$ cat src/rtl/uart_tx_arbiter.sv
// rtl/uart_tx_arbiter.sv - round-robin sharing of one uart_tx among NUM_REQ byte streams
// Optional packet lock: define UART_ARB_PKT_LOCK_EN to keep the grant until a byte with req_last.
module uart_tx_arbiter #(
    parameter int NUM_REQ = 4,
    parameter int DATA_W  = 8,
    parameter int ID_W    = $clog2(NUM_REQ)
) (
    input  logic                      clk,
    input  logic                      rst_n,
    input  logic [NUM_REQ-1:0]        req_valid,
    input  logic [NUM_REQ*DATA_W-1:0] req_data,
    input  logic [NUM_REQ-1:0]        req_last,
    output logic [NUM_REQ-1:0]        req_ready,
    output logic                      tx_start,
    output logic [DATA_W-1:0]         tx_data,
    input  logic                      tx_busy,
    output logic [ID_W-1:0]           grant_id,
    output logic                      arb_active
);

    localparam int SW = ID_W + 1;

    typedef enum logic [2:0] {
        IDLE,
        LAUNCH,
        WAIT_BUSY,
        WAIT_DONE,
        LOCKED
    } state_t;

    state_t              state_q, state_d;
    logic [ID_W-1:0]     rr_ptr_q, rr_ptr_d;
    logic                tx_start_d;
    logic [NUM_REQ-1:0]  req_ready_d;
    logic [DATA_W-1:0]   tx_data_d;
    logic [ID_W-1:0]     grant_id_d;
    logic                arb_active_d;
    logic [DATA_W-1:0]   req_bytes [NUM_REQ];
    logic                found;
    logic [ID_W-1:0]     sel;
    logic                do_launch;
    logic [ID_W-1:0]     launch_id;
    logic [ID_W-1:0]     rr_next;

`ifdef UART_ARB_PKT_LOCK_EN
    logic last_q, last_d;
`else
    logic unused_last;
    assign unused_last = ^req_last;
`endif

    always_comb begin
        for (int i = 0; i < NUM_REQ; i++) begin
            req_bytes[i] = req_data[i*DATA_W +: DATA_W];
        end
    end

    // Round-robin scan starting at rr_ptr, wrapping modulo NUM_REQ.
    always_comb begin
        logic [ID_W:0] sum;
        found = 1'b0;
        sel   = '0;
        sum   = '0;
        for (int i = 0; i < NUM_REQ; i++) begin
            sum = {1'b0, rr_ptr_q} + SW'(i);
            if (sum >= SW'(NUM_REQ)) begin
                sum = sum - SW'(NUM_REQ);
            end
            if (!found && req_valid[sum[ID_W-1:0]]) begin
                found = 1'b1;
                sel   = sum[ID_W-1:0];
            end
        end
    end

    assign rr_next = (grant_id == ID_W'(NUM_REQ - 1)) ? '0 : grant_id + 1'b1;

    always_comb begin
        state_d      = state_q;
        rr_ptr_d     = rr_ptr_q;
        tx_start_d   = 1'b0;
        req_ready_d  = '0;
        tx_data_d    = tx_data;
        grant_id_d   = grant_id;
        arb_active_d = arb_active;
        do_launch    = 1'b0;
        launch_id    = grant_id;
`ifdef UART_ARB_PKT_LOCK_EN
        last_d       = last_q;
`endif
        case (state_q)
            IDLE: begin
                // A transmit started elsewhere must finish before we launch.
                if (found && !tx_busy) begin
                    do_launch = 1'b1;
                    launch_id = sel;
                end
            end
            LAUNCH: begin
                state_d = WAIT_BUSY;
            end
            WAIT_BUSY: begin
                if (tx_busy) begin
                    state_d = WAIT_DONE;
                end
            end
            WAIT_DONE: begin
                if (!tx_busy) begin
                    arb_active_d = 1'b0;
`ifdef UART_ARB_PKT_LOCK_EN
                    if (!last_q) begin
                        state_d = LOCKED;
                    end else begin
                        rr_ptr_d = rr_next;
                        state_d  = IDLE;
                    end
`else
                    rr_ptr_d = rr_next;
                    state_d  = IDLE;
`endif
                end
            end
            LOCKED: begin
                if (req_valid[grant_id]) begin
                    do_launch = 1'b1;
                    launch_id = grant_id;
                end
            end
            default: begin
                state_d = IDLE;
            end
        endcase

        if (do_launch) begin
            state_d                = LAUNCH;
            tx_start_d             = 1'b1;
            req_ready_d[launch_id] = 1'b1;
            tx_data_d              = req_bytes[launch_id];
            grant_id_d             = launch_id;
            arb_active_d           = 1'b1;
`ifdef UART_ARB_PKT_LOCK_EN
            last_d                 = req_last[launch_id];
`endif
        end
    end

    // rst_n is an active-high reset in this block.
    always_ff @(posedge clk) begin
        if (rst_n) begin
            state_q    <= IDLE;
            rr_ptr_q   <= '0;
            tx_start   <= 1'b0;
            req_ready  <= '0;
            tx_data    <= '0;
            grant_id   <= '0;
            arb_active <= 1'b0;
`ifdef UART_ARB_PKT_LOCK_EN
            last_q     <= 1'b0;
`endif
        end else begin
            state_q    <= state_d;
            rr_ptr_q   <= rr_ptr_d;
            tx_start   <= tx_start_d;
            req_ready  <= req_ready_d;
            tx_data    <= tx_data_d;
            grant_id   <= grant_id_d;
            arb_active <= arb_active_d;
`ifdef UART_ARB_PKT_LOCK_EN
            last_q     <= last_d;
`endif
        end
    end

endmodule

$ cat config.mk
export PLATFORM = ihp-sg13g2
export DESIGN_NAME = uart_tx_arbiter
export DESIGN_NICKNAME = d
export VERILOG_FILES = /design/src/rtl/uart_tx_arbiter.sv
export SDC_FILE = /design/constraint.sdc
export NUM_CORES = 1
export LEC_CHECK = 0
export ABC_AREA = 1
export BUFFER_PORTS_ARGS = -buffer_cell sg13g2_buf_2
export CAP_MARGIN = 20
export CORE_AREA = 35 35 105 108
export CTS_BUF_LIST = sg13g2_buf_8 sg13g2_buf_16
export DETAILED_ROUTE_END_ITERATION = 6
export DIE_AREA = 0 0 140 143
export PLACE_DENSITY = 0.94
export SYNTH_ARGS = -nofsm -noshare
export SYNTH_HDL_FRONTEND = slang
export SYNTH_SLANG_ARGS = --single-unit
$ cat constraint.sdc
create_clock -name clk -period 2.3 [get_ports clk]
set_clock_uncertainty 0.15 [all_clocks]
set_input_delay 0.115 -clock clk [delete_from_list [all_inputs] [get_ports clk]]
set_output_delay 0.115 -clock clk [all_outputs]
set_load 0.02 [all_outputs]
==> flow_summary.yaml, run 1 <==
sta:
  fin_crit_ps: 2080
  hold_viol: 0
  layout_setup_ws_ps: 219
  hold_slack_ps: 34.8
  setup_viol: 0
  rsz0062_at_grt: "false"
  setup_tns_ps: 0
  max_freq_ghz: 0.481
  tightest_slew_ps: 362
  fanout_violations: 0
  slew_headroom_pct: 85.5
  fin_crit_sh_pct: 90.5
  maxSlewViolCount: 0
die:
  die_y_um: 143
  rows: 18
  coreArea_mm2: 0.00474
  taps: 0
  fp.dieW_um: 140
  io-pin-count: 59
  dieArea_mm2: 0.0200
  start_util_pct: 53.9
critical_path:
  crit_type: "reg2reg"
  crit_path_end_kind: "register"
  start_kind: "register"
  r2r_start: "rr_ptr_q[0]"
  r2r_slack_ps: 220
  r2r_end: "tx_data[5]"
  required_ps: 2170
  r2r_cells: 17
  arrival_ps: 1950
  worst-path-max-fanout: 7
logic_synthesis:
  synth_cell_types: 20
  ys_seq_elements: 20
  netlist_area_mm2: 0.00255
  syn_area_per_cell_um2: 11.7
  synth-warning-count: 1
  synth_seq_area_share_pct: 38.4
  postSynthCellCount: 218
detailed_routing:
  dr.pass1.iters: 4
  route.metal3.wl_mm: 2.45
  routedLengthmetal2_mm: 3.67
  routedWlPerCell_um: 20.9
  first_iter_violations: 80
  via_count: 1475
  wl_metal4_um: 175
  drtAntennaViolNets: 0
  drc: 0
  via_per_inst: 4.90
  wl_mm: 6.31
clock_network:
  post-cts-setup-buffers: 0
  cts_max_level: 2
  clock_sinks: 20
  path_clk_slew_ps: 30
  clockBufferDepth: 2
  clockRootBuffer: "buf_8"
  cts-buffers-inserted: 5
  tritoncts: "built"
  clk_latency_ps: 140
placement:
  dpl_worst_slack_ps: 251
  dp_hpwl_mm: 5.34
  portBuffers: 54
  gp_congestion: 0.518
  dp_cells: 295
final_layout:
  fin_nets: 346
  multi_input_area_mm2: 0.00134
  fin_cells: 301
  syn_to_final_growth_pct: 29.7
  register_area_um2: 980
  drive_gt1_share_pct: 22.6
  antenna-diode-count: 0
  fillers: 266
global_route:
  overflow: 0
  grt_pass1_wl_mm: 9.58
  grt_max_degree: 9
  antenna_found_initial: 0
  grt.total_usage_pct: 4.28
  grt_pass1_vias: 1503
power_and_ir_drop:
  fin_total_pwr_mw: 0.960
  combPwrFrac_pct: 20.4
  power.leakage_nw: 103
  p_seq_share_pct: 53.9
  internal_power_mw: 0.747
  worst_ir_drop_vdd_v: 0.00327
  p_switching_mw: 0.213
  power_density_mw_per_mm2: 290
  clock_power_share_pct: 25.7
  power_switching_share_pct: 22.2
min_path:
  hold_path.class: "in2reg"
  holdCritStartpoint: "tx_busy"
  hold-path-cell-count: 3
  min_to: "state_q[0]"
run:
  maxCapViolCount: 0
outcome:
  status: "completed"
-- Yosys cell counts --
library cell,count,area [µm²]
inv_2,1,7.26
nand3_1,3,27.2
xor2_1,2,29.0
nand2_2,5,54.4
nor3_1,20,181
buf_8,2,47.2
nand2b_1,1,9.07
nor2b_1,19,172
xnor2_1,1,14.5
dfrbpq_1,20,980
nand3b_1,1,12.7
inv_1,28,152
nand4_1,1,10.9
a21oi_1,5,45.4
nor2b_2,1,12.7
nor2_1,38,276
tiehi,1,7.26
nand2_1,62,450
buf_2,3,27.2
o21ai_1,4,36.3
-- critical path, cell delays in order, from the launching register on --
cell and delay (ps):
dfrbpq_1 260, buf_1 170, inv_2 80, nand2_1 40, nand2_1 100, nor2_1 120
nor2_1 70, nand2_1 60, nor2b_1 110, nor2_1 60, nor2b_2 100, buf_1 160
buf_1 170, nor3_1 70, nor2_1 100, nand2_1 70, nand2_1 40, nand2_1 50
-- power groups by stage --
| stage | Sequential (mW) | Clock (mW) | Combinational (mW) |
|---|---|---|---|
| 6_report | 0.517 | 0.247 | 0.196 |
| 4_1_cts | 0.518 | 0.254 | 0.195 |
| 3_5_place_dp | 0.521 | 0 | 0.192 |
| 3_3_place_gp | 0.521 | 0 | 0.189 |
| 5_1_grt | 0.519 | 0.264 | 0.217 |
| 2_1_floorplan | 0.533 | 0 | 0.112 |
-- routing by layer --
layer	GRT usage [%]	part of all wire, %	vias to the layer above
Metal3	6.15	39	37
Metal4	0	2.8	2
Metal2	11.6	58	606
Metal5	0	0.17	-
Metal1	-	-	830
-- kinds of logic after synthesis --
kind of cell | after synthesis | synth area share [%]
flip-flops | 20 | 38.4
AND/OR/NAND/NOR | 151 | 47.3
buffers and inverters | 34 | 9.17
other | 1 | 0.284
XOR/XNOR | 3 | 1.71
AO/OA/AOI/OAI | 9 | 3.20
-- what timing repair did --
item / 4_1_cts / 5_1_grt
hold buffers: 1 / 0
setup endpoints to repair: 0 / 1
hold endpoints to repair: 4 / 0
gates resized for setup: 0 / 1
-- worst max-delay path by stage --
stage	from	cells past startpoint	end	slack [ps]
6_report	rr_ptr_q[0]	17	tx_data[5]	220
5_1_grt	rr_ptr_q[0]	18	tx_data[5]	30
4_1_cts	rr_ptr_q[0]	17	tx_data[5]	210
3_5_place_dp	rr_ptr_q[0]	17	tx_data[4]	250
3_3_place_gp	rr_ptr_q[0]	19	tx_data[5]	310
2_1_floorplan	rr_ptr_q[0]	16	tx_data[3]	760
-- registers in the layout, summed over array words and instances (netlist names) --
name	cells
arb_active	1
grant_id	2
req_ready	4
rr_ptr_q	2
state_q	2
tx_data	8
tx_start	1
-- through the flow --
| stage | area [µm²] | util [%] |
|---|---|---|
| 2_1_floorplan | 2690 | - |
| 3_3_place_gp | 3170 | 67.0 |
| 3_5_place_dp | 3170 | 67.0 |
| 4_1_cts | 3310 | 69.8 |
| 5_1_grt | 3310 | 69.9 |
| 6_report | 3310 | 69.9 |
-- final cells by class --
type	count	share of cell area, %
tie cells	20	4.38
multi-input cells	163	40.3
inverters	29	4.82
clock buffers	5	3.56
repair buffers	64	17.3
flip-flops and latches	20	29.6
-- placed cells by master, fill, tap and decap left out, types with 2 or more instances in the layout --
cell	netlist	final
dfrbpq_1	20	20
xor2_1	2	2
nor3_1	20	20
a21oi_1	5	5
buf_2	3	55
buf_1	0	8
nand2_2	5	5
inv_1	28	28
nor2b_1	19	18
nand2_1	62	62
nand3_1	3	3
o21ai_1	4	4
nor2b_2	1	2
buf_8	2	5
tiehi	1	20
nor2_1	38	38
Note: power is estimated with default switching activity, not from simulation.
==> inputs of run 2 (changes only) <==
==> constraint.sdc (replaced) <==
create_clock -name clk -period 2.3 [get_ports clk]
set_clock_uncertainty 0.15 [all_clocks]
set_input_delay 0.46 -clock clk [delete_from_list [all_inputs] [get_ports clk]]
set_output_delay 0.46 -clock clk [all_outputs]
set_load 0.02 [all_outputs]
==> flow_summary.yaml, run 2 (synthesized netlist as in run 1, its figures left out) <==
sta:
  setup_tns_ps: 0
  slew_headroom_pct: 86.4
  max_freq_ghz: 0.480
  tightest_slew_ps: 342
  maxSlewViolCount: 0
  rsz0062_at_grt: "false"
  hold_viol: 0
  setup_viol: 0
  fin_crit_ps: 2080
  fin_crit_sh_pct: 90.6
  fanout_violations: 0
power_and_ir_drop:
  power_density_mw_per_mm2: 291
  worst_ir_drop_vdd_v: 0.00366
  power.leakage_nw: 107
final_layout:
  final_common_cell: "nand2_1"
  final_cell_mix: "nand2_1, buf_2, nor2_1, inv_1"
  drive_gt1_share_pct: 21.9
  antenna-diode-count: 0
  reg.largest.list: "tx_data: 8 flops, req_ready: 4 flops"
  syn_to_final_growth_pct: 29.4
  fillers: 238
  regMostFlops: "tx_data"
  stdcell_area_mm2: 0.00330
  largest_reg_flops: 8
  fin_nets: 347
placement:
  dp_hpwl_mm: 5.53
  gp_congestion: 0.522
  portBuffers: 54
  placed_area_mm2: 0.00319
die:
  fp.dieW_um: 140
  taps: 0
  start_util_pct: 53.9
  coreArea_mm2: 0.00474
  rows: 18
  die_y_um: 143
  dieArea_mm2: 0.0200
  io-pin-count: 59
critical_path:
  start_kind: "register"
  required_ps: 2170
  slowest_stage: "dfrbpq_1"
  cpPeakStageDelay_ps: 240
  arrival_ps: 1960
  crit_type: "reg2reg"
  crit_path_end_kind: "register"
  crit_chain: "buf_1 > inv_2 > nand2_1 > nand2_1 > nand2_1 > inv_1 > nand2_1 > nand2_2 > nand2_1 > nor2b_2 > buf_1 > buf_1 > nor3_1 > nor2_1 > nand2_1 > nand2_1 > nand2_1"
  timing.critical_path.mode_cell: "nand2_1"
  worst-path-max-fanout: 8
clock_network:
  cts-buffers-inserted: 5
  clockBufferDepth: 2
  cts_max_level: 2
  path_clk_slew_ps: 30
  clk_latency_ps: 140
  clock_sinks: 20
  holdBufCountCts: 0
  tritoncts: "built"
  post-cts-setup-buffers: 0
  clockRootBuffer: "buf_8"
  cts_resized: 0
global_route:
  antenna_found_initial: 0
  grt_pass1_vias: 1461
  grt.total_usage_pct: 4.32
  grt_pass1_wl_mm: 9.61
  overflow: 0
  grt_max_degree: 9
min_path:
  hold_path.class: "reg2reg"
detailed_routing:
  wl_metal4_um: 200
  via_count: 1510
  routedWlPerCell_um: 21.4
  via_per_inst: 5.00
  wl_mm: 6.47
  dr.pass1.iters: 4
  drc: 0
  drtAntennaViolNets: 0
  route.metal3.wl_mm: 2.43
  first_iter_violations: 93
  routedLengthmetal2_mm: 3.84
run:
  maxCapViolCount: 0
outcome:
  status: "completed"
run 2: metrics by stage:
stage | total power, mW | util [%] | instances | hold slack, ps | setup WS, ps
final | 0.962 | 69.8 | 302 | 143 | 215
after global routing | 0.999 | 69.8 | 302 | 161 | 11.1
after CTS | 0.967 | 69.8 | 302 | 145 | 246
after detailed placement | 0.719 | 67.3 | 297 | 137 | 187
after global placement | 0.712 | 67.3 | 297 | 131 | 254
after floorplan | 0.645 | - | 237 | 141 | 589
run 2: power breakdown:
part	total, mW	switching, mW	internal (mW)
clock network	0.245	0.0855	0.160
registers	0.518	0.0101	0.508
logic	0.199	0.120	0.0785
total	0.962	0.216	0.746
run 2: layout make-up:
type	instances	area, µm²	area share [%]
clock buffers	5	118	3.57
inverters	29	160	4.83
multi-input cells	163	1330	40.3
flip-flops and latches	20	980	29.7
tie cells	20	145	4.39
repair buffers	65	570	17.2
run 2: metal layers:
layer,GRT usage [%],vias to the layer above,share of wire [%]
Metal3,6.01,48,38
Metal2,12.0,634,59
Metal1,-,828,-
Metal4,0,0,3.1
Metal5,0,-,0
run 2: worst max-delay path: cells and delay by family, from the launching register on:
family,cells,cell delay (ps)
buf+inv,5,680
flops,1,240
simple gates,12,910
run 2: final timing paths:
kind	from	to	slack, ps	depth (start not counted)
hold reg to reg	tx_data[2]	tx_data[2]	140	2
setup reg to reg	rr_ptr_q[0]	tx_data[6]	220	17
setup / recovery	rr_ptr_q[0]	tx_data[6]	220	17
hold / removal	tx_data[2]	tx_data[2]	140	2
==> inputs of run 3 (changes only) <==
--- a/config.mk
+++ b/config.mk
@@ -14,3 +14,5 @@
 export DIE_AREA = 0 0 140 143
+export GPL_ROUTABILITY_DRIVEN = 0
 export PLACE_DENSITY = 0.94
+export REMOVE_ABC_BUFFERS = 1
 export SYNTH_ARGS = -nofsm -noshare
==> constraint.sdc (replaced) <==
create_clock -name clk -period 2.3 [get_ports clk]
set_clock_uncertainty 0.15 [all_clocks]
set_input_delay 0.115 -clock clk [delete_from_list [all_inputs] [get_ports clk]]
set_output_delay 0.115 -clock clk [all_outputs]
set_load 0.02 [all_outputs]
==> flow_summary.yaml, run 3 (synthesized netlist as in run 1, its figures left out) <==
critical_path:
  start_kind: "register"
  crit_path_end_kind: "register"
  arrival_ps: 1870
  crit_type: "reg2reg"
  required_ps: 2170
  worst-path-max-fanout: 8
die:
  io-pin-count: 59
  start_util_pct: 53.9
  taps: 0
  die_y_um: 143
  dieArea_mm2: 0.0200
  fp.dieW_um: 140
  rows: 18
  coreArea_mm2: 0.00474
detailed_routing:
  via_count: 1475
  wl_mm: 6.47
  first_iter_violations: 83
  drc: 0
  dr.pass1.iters: 4
  wl_metal4_um: 183
  via_per_inst: 4.92
  routedWlPerCell_um: 21.6
  route.metal3.wl_mm: 2.49
  drtAntennaViolNets: 0
  routedLengthmetal2_mm: 3.79
sta:
  fin_crit_ps: 2000
  setup_tns_ps: 0
  maxSlewViolCount: 0
  setup_viol: 0
  tightest_slew_ps: 338
  slew_headroom_pct: 86.5
  max_freq_ghz: 0.501
  rsz0062_at_grt: "false"
  fanout_violations: 0
  fin_crit_sh_pct: 86.8
  hold_viol: 0
  hold_slack_ps: 18.9
clock_network:
  tritoncts: "built"
  holdBufCountCts: 1
  clock_sinks: 20
  clockBufferDepth: 2
  clockRootBuffer: "buf_8"
  cts_max_level: 2
  cts_resized: 0
  post-cts-setup-buffers: 0
  clk_latency_ps: 140
  cts-buffers-inserted: 5
  path_clk_slew_ps: 20
placement:
  portBuffers: 54
  dp_hpwl_mm: 5.40
  dp_cells: 294
final_layout:
  regMostFlops: "tx_data"
  largest_reg_flops: 8
  drive_gt1_share_pct: 22.3
  fin_cells: 300
  fin_nets: 345
  antenna-diode-count: 0
  final_cell_mix: "nand2_1, buf_2, nor2_1, inv_1"
  syn_to_final_growth_pct: 29.3
  fillers: 262
  reg.largest.list: "tx_data: 8 flops, req_ready: 4 flops"
  final_common_cell: "nand2_1"
power_and_ir_drop:
  power.leakage_nw: 105
  worst_ir_drop_vdd_v: 0.00302
  power_density_mw_per_mm2: 291
global_route:
  antenna_found_initial: 0
  overflow: 0
  grt_pass1_vias: 1468
  grt.total_usage_pct: 4.44
  grt_max_degree: 9
  grt_pass1_wl_mm: 9.68
run:
  maxCapViolCount: 0
min_path:
  hold_path.class: "in2reg"
outcome:
  status: "completed"
-- run 3: changes by cell type in the layout (fill, tap and decap cells not counted), sizes merged --
cell / previous run / this run
dlygate4sd3: 0 / 1
buf: 70 / 67
-- run 3: worst paths after layout --
kind	endpoint	startpoint	cells past startpoint	slack, ps
worst min-delay path	state_q[0]	tx_busy	3	20
worst max-delay path	tx_data[7]	rr_ptr_q[0]	19	300
worst min register to register	tx_data[7]	tx_data[7]	2	140
worst max register to register	tx_data[7]	rr_ptr_q[0]	19	300
-- run 3: where the power goes --
group | total, mW | switching (mW) | internal [mW]
clock network | 0.249 | 0.0889 | 0.160
logic | 0.194 | 0.116 | 0.0772
registers | 0.517 | 0.00943 | 0.508
-- run 3: critical path, stage by stage, from the launching register on --
cell and delay [ps]:
dfrbpq_1 240, buf_2 150, inv_2 70, nand2_1 40, nand2_1 90, nand2_2 90
nand2_2 70, inv_1 70, nand2_1 70, nor2_1 60, nor2_1 40, nand2_1 30
nand2_1 170, nand2_2 100, buf_1 160, nor2b_1 60, nor2_1 60, nand2_1 60
nand2_1 50, nand2_1 50
-- run 3: metrics by stage --
stage	worst slack [ps]	utilization [%]	total power, mW	area, µm²
3_5_place_dp	307	66.9	0.714	3170
3_3_place_gp	372	66.9	0.708	3170
2_1_floorplan	596	-	0.636	2620
6_report	304	69.7	0.960	3300
5_1_grt	47.4	69.7	1.01	3300
4_1_cts	298	69.7	0.968	3300
-- run 3: layout make-up --
type                            count  area (µm²)  area share, %
Multi-Input combinational cell    163        1330           40.4
Clock buffer                        5         118           3.57
Sequential cell                    20         980           29.7
Inverter                           29         160           4.84
Timing Repair Buffer               63         566           17.2
Tie cell                           20         145           4.40
-- run 3: per-layer routing --
layer | up-vias | share of wire (%) | global-route usage, %
Metal5 | - | 0 | 0
Metal2 | 625 | 59 | 12.1
Metal4 | 0 | 2.8 | 0.182
Metal1 | 823 | - | -
Metal3 | 27 | 39 | 6.22
